===== src/rtl/mem_pipe_reg.sv =====
// Execute-to-memory pipeline register with the architectural condition codes,
// mispredict flag and sticky halt. Define INSTR_COUNT_EN to add instr_count.
module mem_pipe_reg #(
   parameter int W     = 64,
   parameter int CNT_W = 32
) (
   input  logic         clk,
   input  logic         rst,
   input  logic [2:0]   e_stat,
   input  logic [3:0]   e_icode,
   input  logic         e_cnd,
   input  logic [W-1:0] e_valE,
   input  logic [W-1:0] e_valA,
   input  logic [3:0]   e_dstE,
   input  logic [3:0]   e_dstM,
   input  logic         e_zf,
   input  logic         e_sf,
   input  logic         e_of,
   input  logic         M_stall,
   input  logic         M_bubble,
   input  logic         W_exc,
   output logic [2:0]   M_stat,
   output logic [3:0]   M_icode,
   output logic         M_cnd,
   output logic [W-1:0] M_valE,
   output logic [W-1:0] M_valA,
   output logic [3:0]   M_dstE,
   output logic [3:0]   M_dstM,
   output logic         cc_zf,
   output logic         cc_sf,
   output logic         cc_of,
   output logic         mispredict,
`ifdef INSTR_COUNT_EN
   output logic [CNT_W-1:0] instr_count,
`endif
   output logic         halted
);

   localparam logic [2:0] STAT_AOK = 3'd1;
   localparam logic [3:0] RNONE    = 4'hF;
   localparam logic [3:0] I_NOP    = 4'h1;
   localparam logic [3:0] I_OPQ    = 4'h6;
   localparam logic [3:0] I_JXX    = 4'h7;

   logic load_p0;
   logic set_cc_p0;
   logic m_exc;

   assign load_p0   = ~M_bubble & ~M_stall;
   assign m_exc     = (M_stat != STAT_AOK);
   assign set_cc_p0 = (e_icode == I_OPQ) & (e_stat == STAT_AOK) & ~m_exc & ~W_exc & ~halted;

   // M register: reset and bubble both inject a NOP with no destinations
   always_ff @(posedge clk) begin
      if (rst || M_bubble) begin
         M_stat  <= STAT_AOK;
         M_icode <= I_NOP;
         M_cnd   <= 1'b0;
         M_valE  <= '0;
         M_valA  <= '0;
         M_dstE  <= RNONE;
         M_dstM  <= RNONE;
      end else if (!M_stall) begin
         M_stat  <= e_stat;
         M_icode <= e_icode;
         M_cnd   <= e_cnd;
         M_valE  <= e_valE;
         M_valA  <= e_valA;
         M_dstE  <= e_dstE;
         M_dstM  <= e_dstM;
      end
   end

   // CC tracks the op in execute, independent of M stall/bubble
   always_ff @(posedge clk) begin
      if (rst) begin
         cc_zf <= 1'b1;
         cc_sf <= 1'b0;
         cc_of <= 1'b0;
      end else if (set_cc_p0) begin
         cc_zf <= e_zf;
         cc_sf <= e_sf;
         cc_of <= e_of;
      end
   end

   always_ff @(posedge clk) begin
      if (rst)
         halted <= 1'b0;
      else if (load_p0 && (e_stat != STAT_AOK))
         halted <= 1'b1;
   end

   assign mispredict = (M_icode == I_JXX) & ~M_cnd;

`ifdef INSTR_COUNT_EN
   always_ff @(posedge clk) begin
      if (rst)
         instr_count <= '0;
      else if (load_p0 && !halted && (e_icode != I_NOP) && (e_stat == STAT_AOK))
         instr_count <= instr_count + 1'b1;
   end
`endif

endmodule

===== config.mk =====
export PLATFORM = asap7
export DESIGN_NAME = mem_pipe_reg
export DESIGN_NICKNAME = d
export VERILOG_FILES = /design/src/rtl/mem_pipe_reg.sv
export SDC_FILE = /design/constraint.sdc
export NUM_CORES = 1
export LEC_CHECK = 0
export ABC_AREA = 1
export BUFFER_PORTS_ARGS = -buffer_cell BUFx2_ASAP7_75t_R
export CAP_MARGIN = 20
export CORE_MARGIN = 2.5
export CORE_UTILIZATION = 44
export CORNER = BC
export CTS_CLUSTER_DIAMETER = 25
export DETAILED_ROUTE_END_ITERATION = 8
export PLACE_DENSITY = 0.8
export SETUP_SLACK_MARGIN = 40.0
export SLEW_MARGIN = 20
export SYNTH_ARGS = -nofsm -noshare
export SYNTH_HDL_FRONTEND = slang
export SYNTH_SLANG_ARGS = --single-unit

===== constraint.sdc =====
# times in ps, capacitances in fF
create_clock -name clk -period 120 [get_ports clk]
set_clock_uncertainty 5 [all_clocks]
set_input_delay 0 -clock clk [delete_from_list [all_inputs] [get_ports clk]]
set_output_delay 0 -clock clk [all_outputs]
set_load 2 [all_outputs]

==> flow_summary.yaml, run 1 <==
synth:
  syn-cell-area_um2: 85.4
  synth_warnings: 1
  synth_nets: 808
  synth_cell_types: 15
  ys.flop_type: "DFFHQNx1"
  async_reset_ff_share_pct: 0
  syn_inst: 656
  syn_avg_cell_area_um2: 0.130
  yosysSeqAreaShare_pct: 50.5
  ys_ff_latch: 148
detailed_routing:
  m4_length_um: 606
  vias: 10800
  avgRoutedWirePerCell_um: 2.61
  drc: 0
  top_layer_used: "M7"
  routed-wl-m3_um: 2280
  wl_m2_um: 1260
  drtIter0Drc: 207
  wirelength_um: 4500
  dr.pass1.iters: 4
  avgViaCountPerCell: 6.29
  final_antenna_net_count: 0
global_route:
  grt_overflow: 0
  grt_pass1_vias: 8311
  track_usage_pct: 10.4
  grt_max_degree: 36
  grt_pass1_wl_um: 4680
pwr:
  p_clk_share_pct: 40.7
  peakVddDrop_uv: 16000
  p_switching_mw: 1.34
  switching_share_pct: 24.7
  power_frac_comb_pct: 22.7
  power_density_mw_per_mm2: 32100
  p_int_mw: 4.07
  seqPwrFrac_pct: 36.7
  power.leakage_nw: 117
cts:
  cts_tree: "built"
  cts-buffers-inserted: 17
  h-tree-depth: 4
  insertion_delay_ps: 62
  root_buffer: "BUFx4"
  clk_pin_slew_worst_paths_ps: 13
  clockBufferDepth: 2
  clkSinkCount: 148
sta:
  relSlewSlack_pct: 82.5
  worst_slack_ps: -39.4
  fin_setup_tns_ps: -1791
  setup_viol: 152
  slew_viol_final: 0
  hold_viol: 61
  rsz0062_at_grt: "true"
  worst_pin_slew_ps: 56.1
  hold-worst-slack_ps: -17.2
  fmax_ghz: 6.27
  period_minus_slack_ps: 159
  fin_crit_sh_pct: 133
die:
  fp.dieW_um: 18.9
  io_pins: 301
  core_region_area_um2: 187
  die_h_um: 18.9
  die_area_um2: 358
  start_util_pct: 45.6
  rows: 50
placement:
  dp_slack_ps: -9.07
  gp_congestion: 0.556
  hpwl_um: 2060
  portBuffers: 300
hold_path:
  hold_path_class: "in -> reg"
setup_path:
  endpoint_kind: "output pin"
  cp_max_fo: 3
  cp_data_arrival_time_ps: 154
  critPathKind: "reg -> out"
  required_ps: 115
  critPathLaunchType: "flip-flop"
finish:
  drive_gt1_share_pct: 79.9
  area_growth_pct: 97.6
  nets: 1762
  antenna_cells: 0
status:
  status: "complete, but fails checks"
  violations: "hold timing, setup timing"
flow_run:
  cap_violations: 0
[per-layer routing]
metal  vias up  global-route usage [%]
M1        3989                       -
M2        5512                    18.0
M3        1081                    21.1
M4         250                    6.99
M5           2                    5.25
M6           2                       0
M7           -                       0
[stage by stage]
| stage | cell area (um^2) | hold slack, ps | cells | util, % | power [mW] |
|---|---|---|---|---|---|
| final | 169 | -17.2 | 1723 | 90.1 | 5.41 |
| after global routing | 169 | -19.9 | 1723 | 90.1 | 5.48 |
| after CTS | 141 | -45.1 | 1365 | 75.4 | 5.05 |
| after detailed placement | 110 | 9.84 | 1039 | 58.7 | 2.68 |
| after global placement | 110 | 9.64 | 1039 | 58.7 | 2.68 |
| after floorplan | 86.7 | -3.16 | 656 | - | 2.45 |
[cells in the final DEF (no fill, tap or decap), drive strengths merged]
master	instances
BUF	1008
OA21	268
INV	157
DFFHQN	148
OAI21	13
AO21	10
NAND2	7
AOI21	4
NOR2	4
NOR3	2
AND5	1
OR3	1
[worst max-delay path, stage by stage (launching register included)]
cell and delay [ps]:
DFFHQNx1 38, INVx2 12, AND5x2 28, BUFx6f 13
[synthesized netlist by cell type, types with 2 or more instances]
cell type	n	area (um^2)
AO21x1	10	0.875
AOI21x1	4	0.467
BUFx2	39	2.84
BUFx4f	5	0.583
BUFx6f	3	0.437
DFFHQNx1	148	43.2
INVx1	151	6.60
NAND2x1	7	0.612
NOR2x1	3	0.262
NOR3x1	2	0.321
OA21x2	268	27.4
OAI21x1	13	1.52
[worst paths after layout]
| kind | start | to | slack (ps) | cells after the start |
|---|---|---|---|---|
| worst min-delay path | e_valA[24] | M_valA[24] | -17 | 5 |
| worst max-delay path | M_icode[0] | mispredict | -39 | 3 |
| worst max register to register | M_stat[1] | cc_of | -22 | 7 |
| worst min register to register | M_valA[22] | M_valA[22] | 42 | 2 |
[logic make-up (layout without fill, tap and decap cells)]
| logic type | count (synthesis) | in the layout | share of synthesized area, % |
|---|---|---|---|
| AOI/OAI and AO/OA | 295 | 295 | 35.4 |
| buffers and inverters | 198 | 1165 | 12.3 |
| DFF | 148 | 148 | 50.5 |
| and+or+nand+nor | 15 | 15 | 1.81 |
[registers in the layout, indices dropped and copies added, names as in the netlist]
| signal | cells |
|---|---|
| M_cnd | 1 |
| M_dstE | 4 |
| M_dstM | 4 |
| M_icode | 4 |
| M_stat | 3 |
| M_valA | 64 |
| M_valE | 64 |
| cc_of | 1 |
| cc_sf | 1 |
| cc_zf | 1 |
| halted | 1 |
[final cells by class]
type / instances / area [um^2]
clock buffer: 26 / 5.73
clock inverter: 6 / 0.539
fill: 543 / 18.6
inverter: 151 / 6.75
multi-input combinational: 310 / 32.2
sequential: 148 / 43.2
tap: 100 / 2.92
timing repair buffer: 982 / 77.4
[power groups by stage]
| stage | Sequential, mW | Clock, mW | Combinational, mW |
|---|---|---|---|
| 2_1_floorplan | 2.03 | 0 | 0.423 |
| 3_3_place_gp | 2.03 | 0 | 0.647 |
| 3_5_place_dp | 2.03 | 0 | 0.651 |
| 4_1_cts | 1.98 | 2.17 | 0.901 |
| 5_1_grt | 1.98 | 2.24 | 1.26 |
| 6_report | 1.98 | 2.20 | 1.23 |
[timing repair]
action | 4_1_cts | 5_1_grt
pin swaps | 1 | 2
endpoints found under the hold margin | 148 | 148
endpoints found under the setup margin | 154 | 218
hold buffers | 228 | 289
setup buffers | 66 | 69
gates resized for setup | 163 | 5
No activity file was read; power rests on OpenSTA's default activity.
==> inputs of run 2 (changes only) <==
CORE_ASPECT_RATIO = 0.9   (was not set)
==> run 2 against run 1 <==
Compared with the run above: first-iteration DRC count is 35% higher; largest cell class unchanged; via count is 2.5% higher; the flow still finishes with violations (hold timing, setup timing); wire length is 1.3% higher; critical endpoint unchanged; hold slack worse by 1.2 ps; core utilization is 0.19 points higher; clock-buffer cell count is 1 lower.
==> flow_summary.yaml, run 2 (synthesis results as in run 1) <==
status:
  status: "complete, but fails checks"
  violations: "hold timing, setup timing"
global_route:
  track_usage_pct: 10.5
  grt_overflow: 0
  grt_max_degree: 39
  grt_pass1_vias: 8434
  grt_pass1_wl_um: 4690
setup_path:
  r2r_end: "cc_zf"
  path_delay_family: "flip-flops"
  cp_data_arrival_time_ps: 158
  r2r_start: "M_stat[1]"
  cp_cell_sequence: "INVx2 > AND5x2 > BUFx6f"
  slowest_delay_ps: 39
  critPathKind: "reg -> out"
  crit_buf_inv: 2
  r2r_slack_ps: -19
  crit_slowest_cell: "DFFHQNx1"
  required_ps: 115
  cp_max_fo: 2
  worst-r2r-cell-count: 7
  critPathLaunchType: "flip-flop"
  endpoint_kind: "output pin"
pwr:
  power.leakage_nw: 119
  p_clk_share_pct: 42.0
  switching_share_pct: 24.9
  peakVddDrop_uv: 14200
  p_switching_mw: 1.39
  seqPwrFrac_pct: 35.5
  total_power_mw: 5.58
  power_frac_comb_pct: 22.5
  p_int_mw: 4.19
  power_density_mw_per_mm2: 32600
finish:
  final_common_cell: "BUFx2"
  fillCellCount: 520
  antenna_cells: 0
  drive_gt1_share_pct: 80.0
  area_growth_pct: 100
  layout_common_cells: "677 x BUFx2, 292 x BUFx3, 268 x OA21x2"
  post-route-util_pct: 90.2
  nets: 1780
  reg_top3: "M_valA (64), M_valE (64)"
die:
  start_util_pct: 45.0
  io_pins: 301
  fp.dieW_um: 19.7
  die_area_um2: 359
  die_h_um: 18.2
  core_region_area_um2: 190
  rows: 48
cts:
  insertion_delay_ps: 63
  clkSinkCount: 148
  clk_pin_slew_worst_paths_ps: 14
  clockBufferDepth: 2
  root_buffer: "BUFx4"
  h-tree-depth: 4
  cts_tree: "built"
  cts-buffers-inserted: 17
detailed_routing:
  drtIter0Drc: 280
  avgViaCountPerCell: 6.39
  drc: 0
  avgRoutedWirePerCell_um: 2.62
  wirelength_um: 4560
  dr.pass1.iters: 4
  vias: 11100
  final_antenna_net_count: 0
sta:
  setup_viol: 152
  relSlewSlack_pct: 76.5
  worst_pin_slew_ps: 75.3
  fin_crit_sh_pct: 136
  rsz0062_at_grt: "true"
  worst_slack_ps: -42.7
  hold_viol: 70
  fmax_ghz: 6.15
  hold-worst-slack_ps: -18.4
  slew_viol_final: 0
  period_minus_slack_ps: 163
placement:
  hpwl_um: 2070
  portBuffers: 300
  gp_congestion: 0.558
hold_path:
  min_delay_path_depth: 5
  hold_path_class: "in -> reg"
  hold-path-endpoint: "M_valA[52]"
  worstHoldStart: "e_valA[52]"
flow_run:
  cap_violations: 0
==> run 2: cell count changes in the layout (fill, tap and decap cells not counted), sizes merged <==
| cell | before | now |
|---|---|---|
| CKINVDC | 0 | 1 |
| BUF | 1008 | 1025 |
==> run 2: worst max-delay path by stage <==
stage / startpoint / endpoint / slack [ps] / cells past startpoint
floorplan: halted / cc_of / -13 / 6
global placement: M_stat[2] / cc_sf / -7 / 6
detailed placement: M_stat[2] / cc_of / -9 / 6
CTS: M_icode[1] / mispredict / -39 / 3
global route: M_icode[1] / mispredict / -46 / 3
finish: M_icode[1] / mispredict / -43 / 3
==> run 2: layout make-up <==
| class | count | area [um^2] | share of cell area, % |
|---|---|---|---|
| Sequential cell | 148 | 43.2 | 25.2 |
| Clock buffer | 25 | 5.98 | 3.49 |
| Inverter | 151 | 6.74 | 3.94 |
| Tap cell | 96 | 2.80 | 1.64 |
| Timing Repair Buffer | 1000 | 79.5 | 46.4 |
| Multi-Input combinational cell | 310 | 32.0 | 18.7 |
| Clock inverter | 7 | 0.948 | 0.554 |
==> run 2: power groups by stage <==
stage | clock network [mW] | registers [mW] | logic (mW)
after floorplan | 0 | 2.03 | 0.423
after global placement | 0 | 2.03 | 0.669
after detailed placement | 0 | 2.03 | 0.673
after CTS | 2.31 | 1.98 | 0.929
after global routing | 2.38 | 1.98 | 1.28
final | 2.34 | 1.98 | 1.25
==> run 2: stage by stage <==
| stage | setup WS, ps | TNS [ps] | std cells | cell area [um^2] | hold WS (ps) |
|---|---|---|---|---|---|
| floorplan | -13.5 | -169 | 656 | 86.7 | -3.16 |
| global route | -46.4 | -2696 | 1737 | 171 | -20.9 |
| global placement | -6.56 | -28.3 | 1045 | 111 | 9.57 |
| detailed placement | -8.60 | -39.3 | 1045 | 111 | 9.72 |
| finish | -42.7 | -1949 | 1737 | 171 | -18.4 |
| CTS | -38.8 | -1478 | 1382 | 144 | -45.0 |
==> run 2: what timing repair did <==
action | CTS | global route
hold buffers | 233 | 292
endpoints found under the hold margin | 148 | 148
gates resized for setup | 160 | 4
setup buffers | 72 | 63
endpoints found under the setup margin | 153 | 223
pin swaps | 7 | 1
==> run 2: worst min-delay path, cell delays in order <==
cell and delay (ps):
BUFx2 11, BUFx2 12, BUFx2 12, OA21x2 16, OA21x2 11
==> run 2: layer usage <==
metal,global-route usage [%],up-vias,part of all wire (%),wire length [um]
M6,0,4,0,0
M7,0,-,0,0
M1,-,4026,-,-
M5,4.25,4,6.7,303
M2,19.3,5682,29,1340
M3,20.8,1161,50,2270
M4,7.04,228,14,643
==> inputs of run 3 (changes only) <==
SKIP_LAST_GASP = 1   (was not set)
TNS_END_PERCENT = 5   (was not set)
==> run 3 against run 2 <==
Compared with the run above: the run still ends with hold timing, setup timing unresolved; final cell count down 11%; combinational power is 17% lower; final area decreased by 12%; critical endpoint unchanged.
==> flow_summary.yaml, run 3 (synthesis results as in run 1) <==
sta:
  setup_viol: 152
  fmax_ghz: 6.38
  worst_pin_slew_ps: 55.6
  slew_viol_final: 0
  fin_setup_tns_ps: -1722
  relSlewSlack_pct: 82.6
  rsz0062_at_grt: "true"
  hold_viol: 70
  period_minus_slack_ps: 157
  hold-worst-slack_ps: -28.4
  worst_slack_ps: -36.6
  fin_crit_sh_pct: 131
detailed_routing:
  avgViaCountPerCell: 6.12
  avgRoutedWirePerCell_um: 2.30
  wirelength_um: 3560
  drtIter0Drc: 284
  wl_m2_um: 1060
  final_antenna_net_count: 0
  dr.pass1.iters: 4
  drc: 0
  m4_length_um: 451
  routed-wl-m3_um: 1770
  vias: 9469
cts:
  clkSinkCount: 148
  cts-buffers-inserted: 17
  insertion_delay_ps: 63
  root_buffer: "BUFx4"
  clockBufferDepth: 2
  cts_tree: "built"
  h-tree-depth: 4
  clk_pin_slew_worst_paths_ps: 12
setup_path:
  slowest_delay_ps: 37
  r2r_start: "M_stat[2]"
  required_ps: 115
  endpoint_kind: "output pin"
  cp-startpoint: "M_icode[1]"
  cp_max_fo: 2
  cp_data_arrival_time_ps: 152
  crit_buf_inv: 2
  crit_slowest_cell: "DFFHQNx1"
  cp_cell_sequence: "INVx2 > AND5x1 > BUFx3"
  critPathLaunchType: "flip-flop"
  critPathKind: "reg -> out"
  path_delay_family: "flip-flops"
hold_path:
  worstHoldStart: "e_icode[0]"
  hold_path_class: "in -> reg"
die:
  die_h_um: 18.2
  rows: 48
  die_area_um2: 359
  core_region_area_um2: 190
  fp.dieW_um: 19.7
  io_pins: 301
  start_util_pct: 45.0
global_route:
  grt_max_degree: 45
  track_usage_pct: 9.41
  grt_pass1_wl_um: 4210
  grt_overflow: 0
  grt_pass1_vias: 7662
finish:
  nets: 1589
  reg_top3: "M_valA (64), M_valE (64)"
  drive_gt1_share_pct: 77.0
  area_growth_pct: 77.0
  layout_common_cells: "764 x BUFx2, 268 x OA21x2, 148 x DFFHQNx1"
  antenna_cells: 0
  final_common_cell: "BUFx2"
status:
  violations: "hold timing, setup timing"
  status: "complete, but fails checks"
placement:
  gp_congestion: 0.554
  dp_slack_ps: -8.59
  portBuffers: 300
  hpwl_um: 2010
pwr:
  total_power_mw: 4.90
  power.leakage_nw: 98.5
  peakVddDrop_uv: 16700
  power_density_mw_per_mm2: 32400
flow_run:
  cap_violations: 0
run 3: through the flow:
step | hold WS, ps | instance area (um^2) | util (%) | instances
6_report | -28.4 | 151 | 79.7 | 1546
3_5_place_dp | 9.84 | 110 | 57.9 | 1032
4_1_cts | -46.0 | 132 | 69.6 | 1286
5_1_grt | -31.4 | 151 | 79.7 | 1546
3_3_place_gp | 9.69 | 110 | 57.9 | 1032
2_1_floorplan | -3.16 | 85.6 | - | 656
run 3: per-layer routing:
layer	GRT usage, %	share of wire (%)	vias to the layer above
M1	-	-	3644
M2	16.9	30	4854
M3	17.6	50	760
M4	7.03	13	207
M5	5.04	7.8	2
M6	0	0	2
M7	0	0	-
run 3: final timing paths:
check,endpoint,slack [ps],depth (start not counted)
setup / recovery,mispredict,-37,3
hold / removal,M_icode[0],-28,5
setup reg to reg,cc_sf,-18,7
hold reg to reg,cc_of,40,3
run 3: layout make-up:
type / instances / area, um^2
clock buffers: 24 / 4.56
clock inverters: 8 / 0.948
fillers: 701 / 38.5
inverters: 151 / 6.71
multi-input cells: 310 / 31.8
flip-flops and latches: 148 / 43.2
well taps: 96 / 2.80
repair buffers: 809 / 61.2
run 3: what timing repair did:
| action | CTS | global route |
|---|---|---|
| hold endpoints to repair | 148 | 148 |
| gates resized for setup | 12 | 11 |
| setup buffers | 6 | 2 |
| hold buffers | 216 | 258 |
| setup endpoints to repair | 152 | 165 |
| pin swaps | 1 | 0 |
| gates cloned | 0 | 0 |
run 3: power by group:
part / internal [mW] / switching [mW] / leakage, nW
sequential: 1.95 / 0.0289 / 23.8
clock: 1.09 / 0.792 / 4.86
combinational: 0.623 / 0.415 / 69.9
run 3: tightest hold or removal path, cell delays in order:
cell and delay [ps]:
BUFx2 11, INVx1 5, BUFx2 13, OAI21x1 7, AO21x1 13
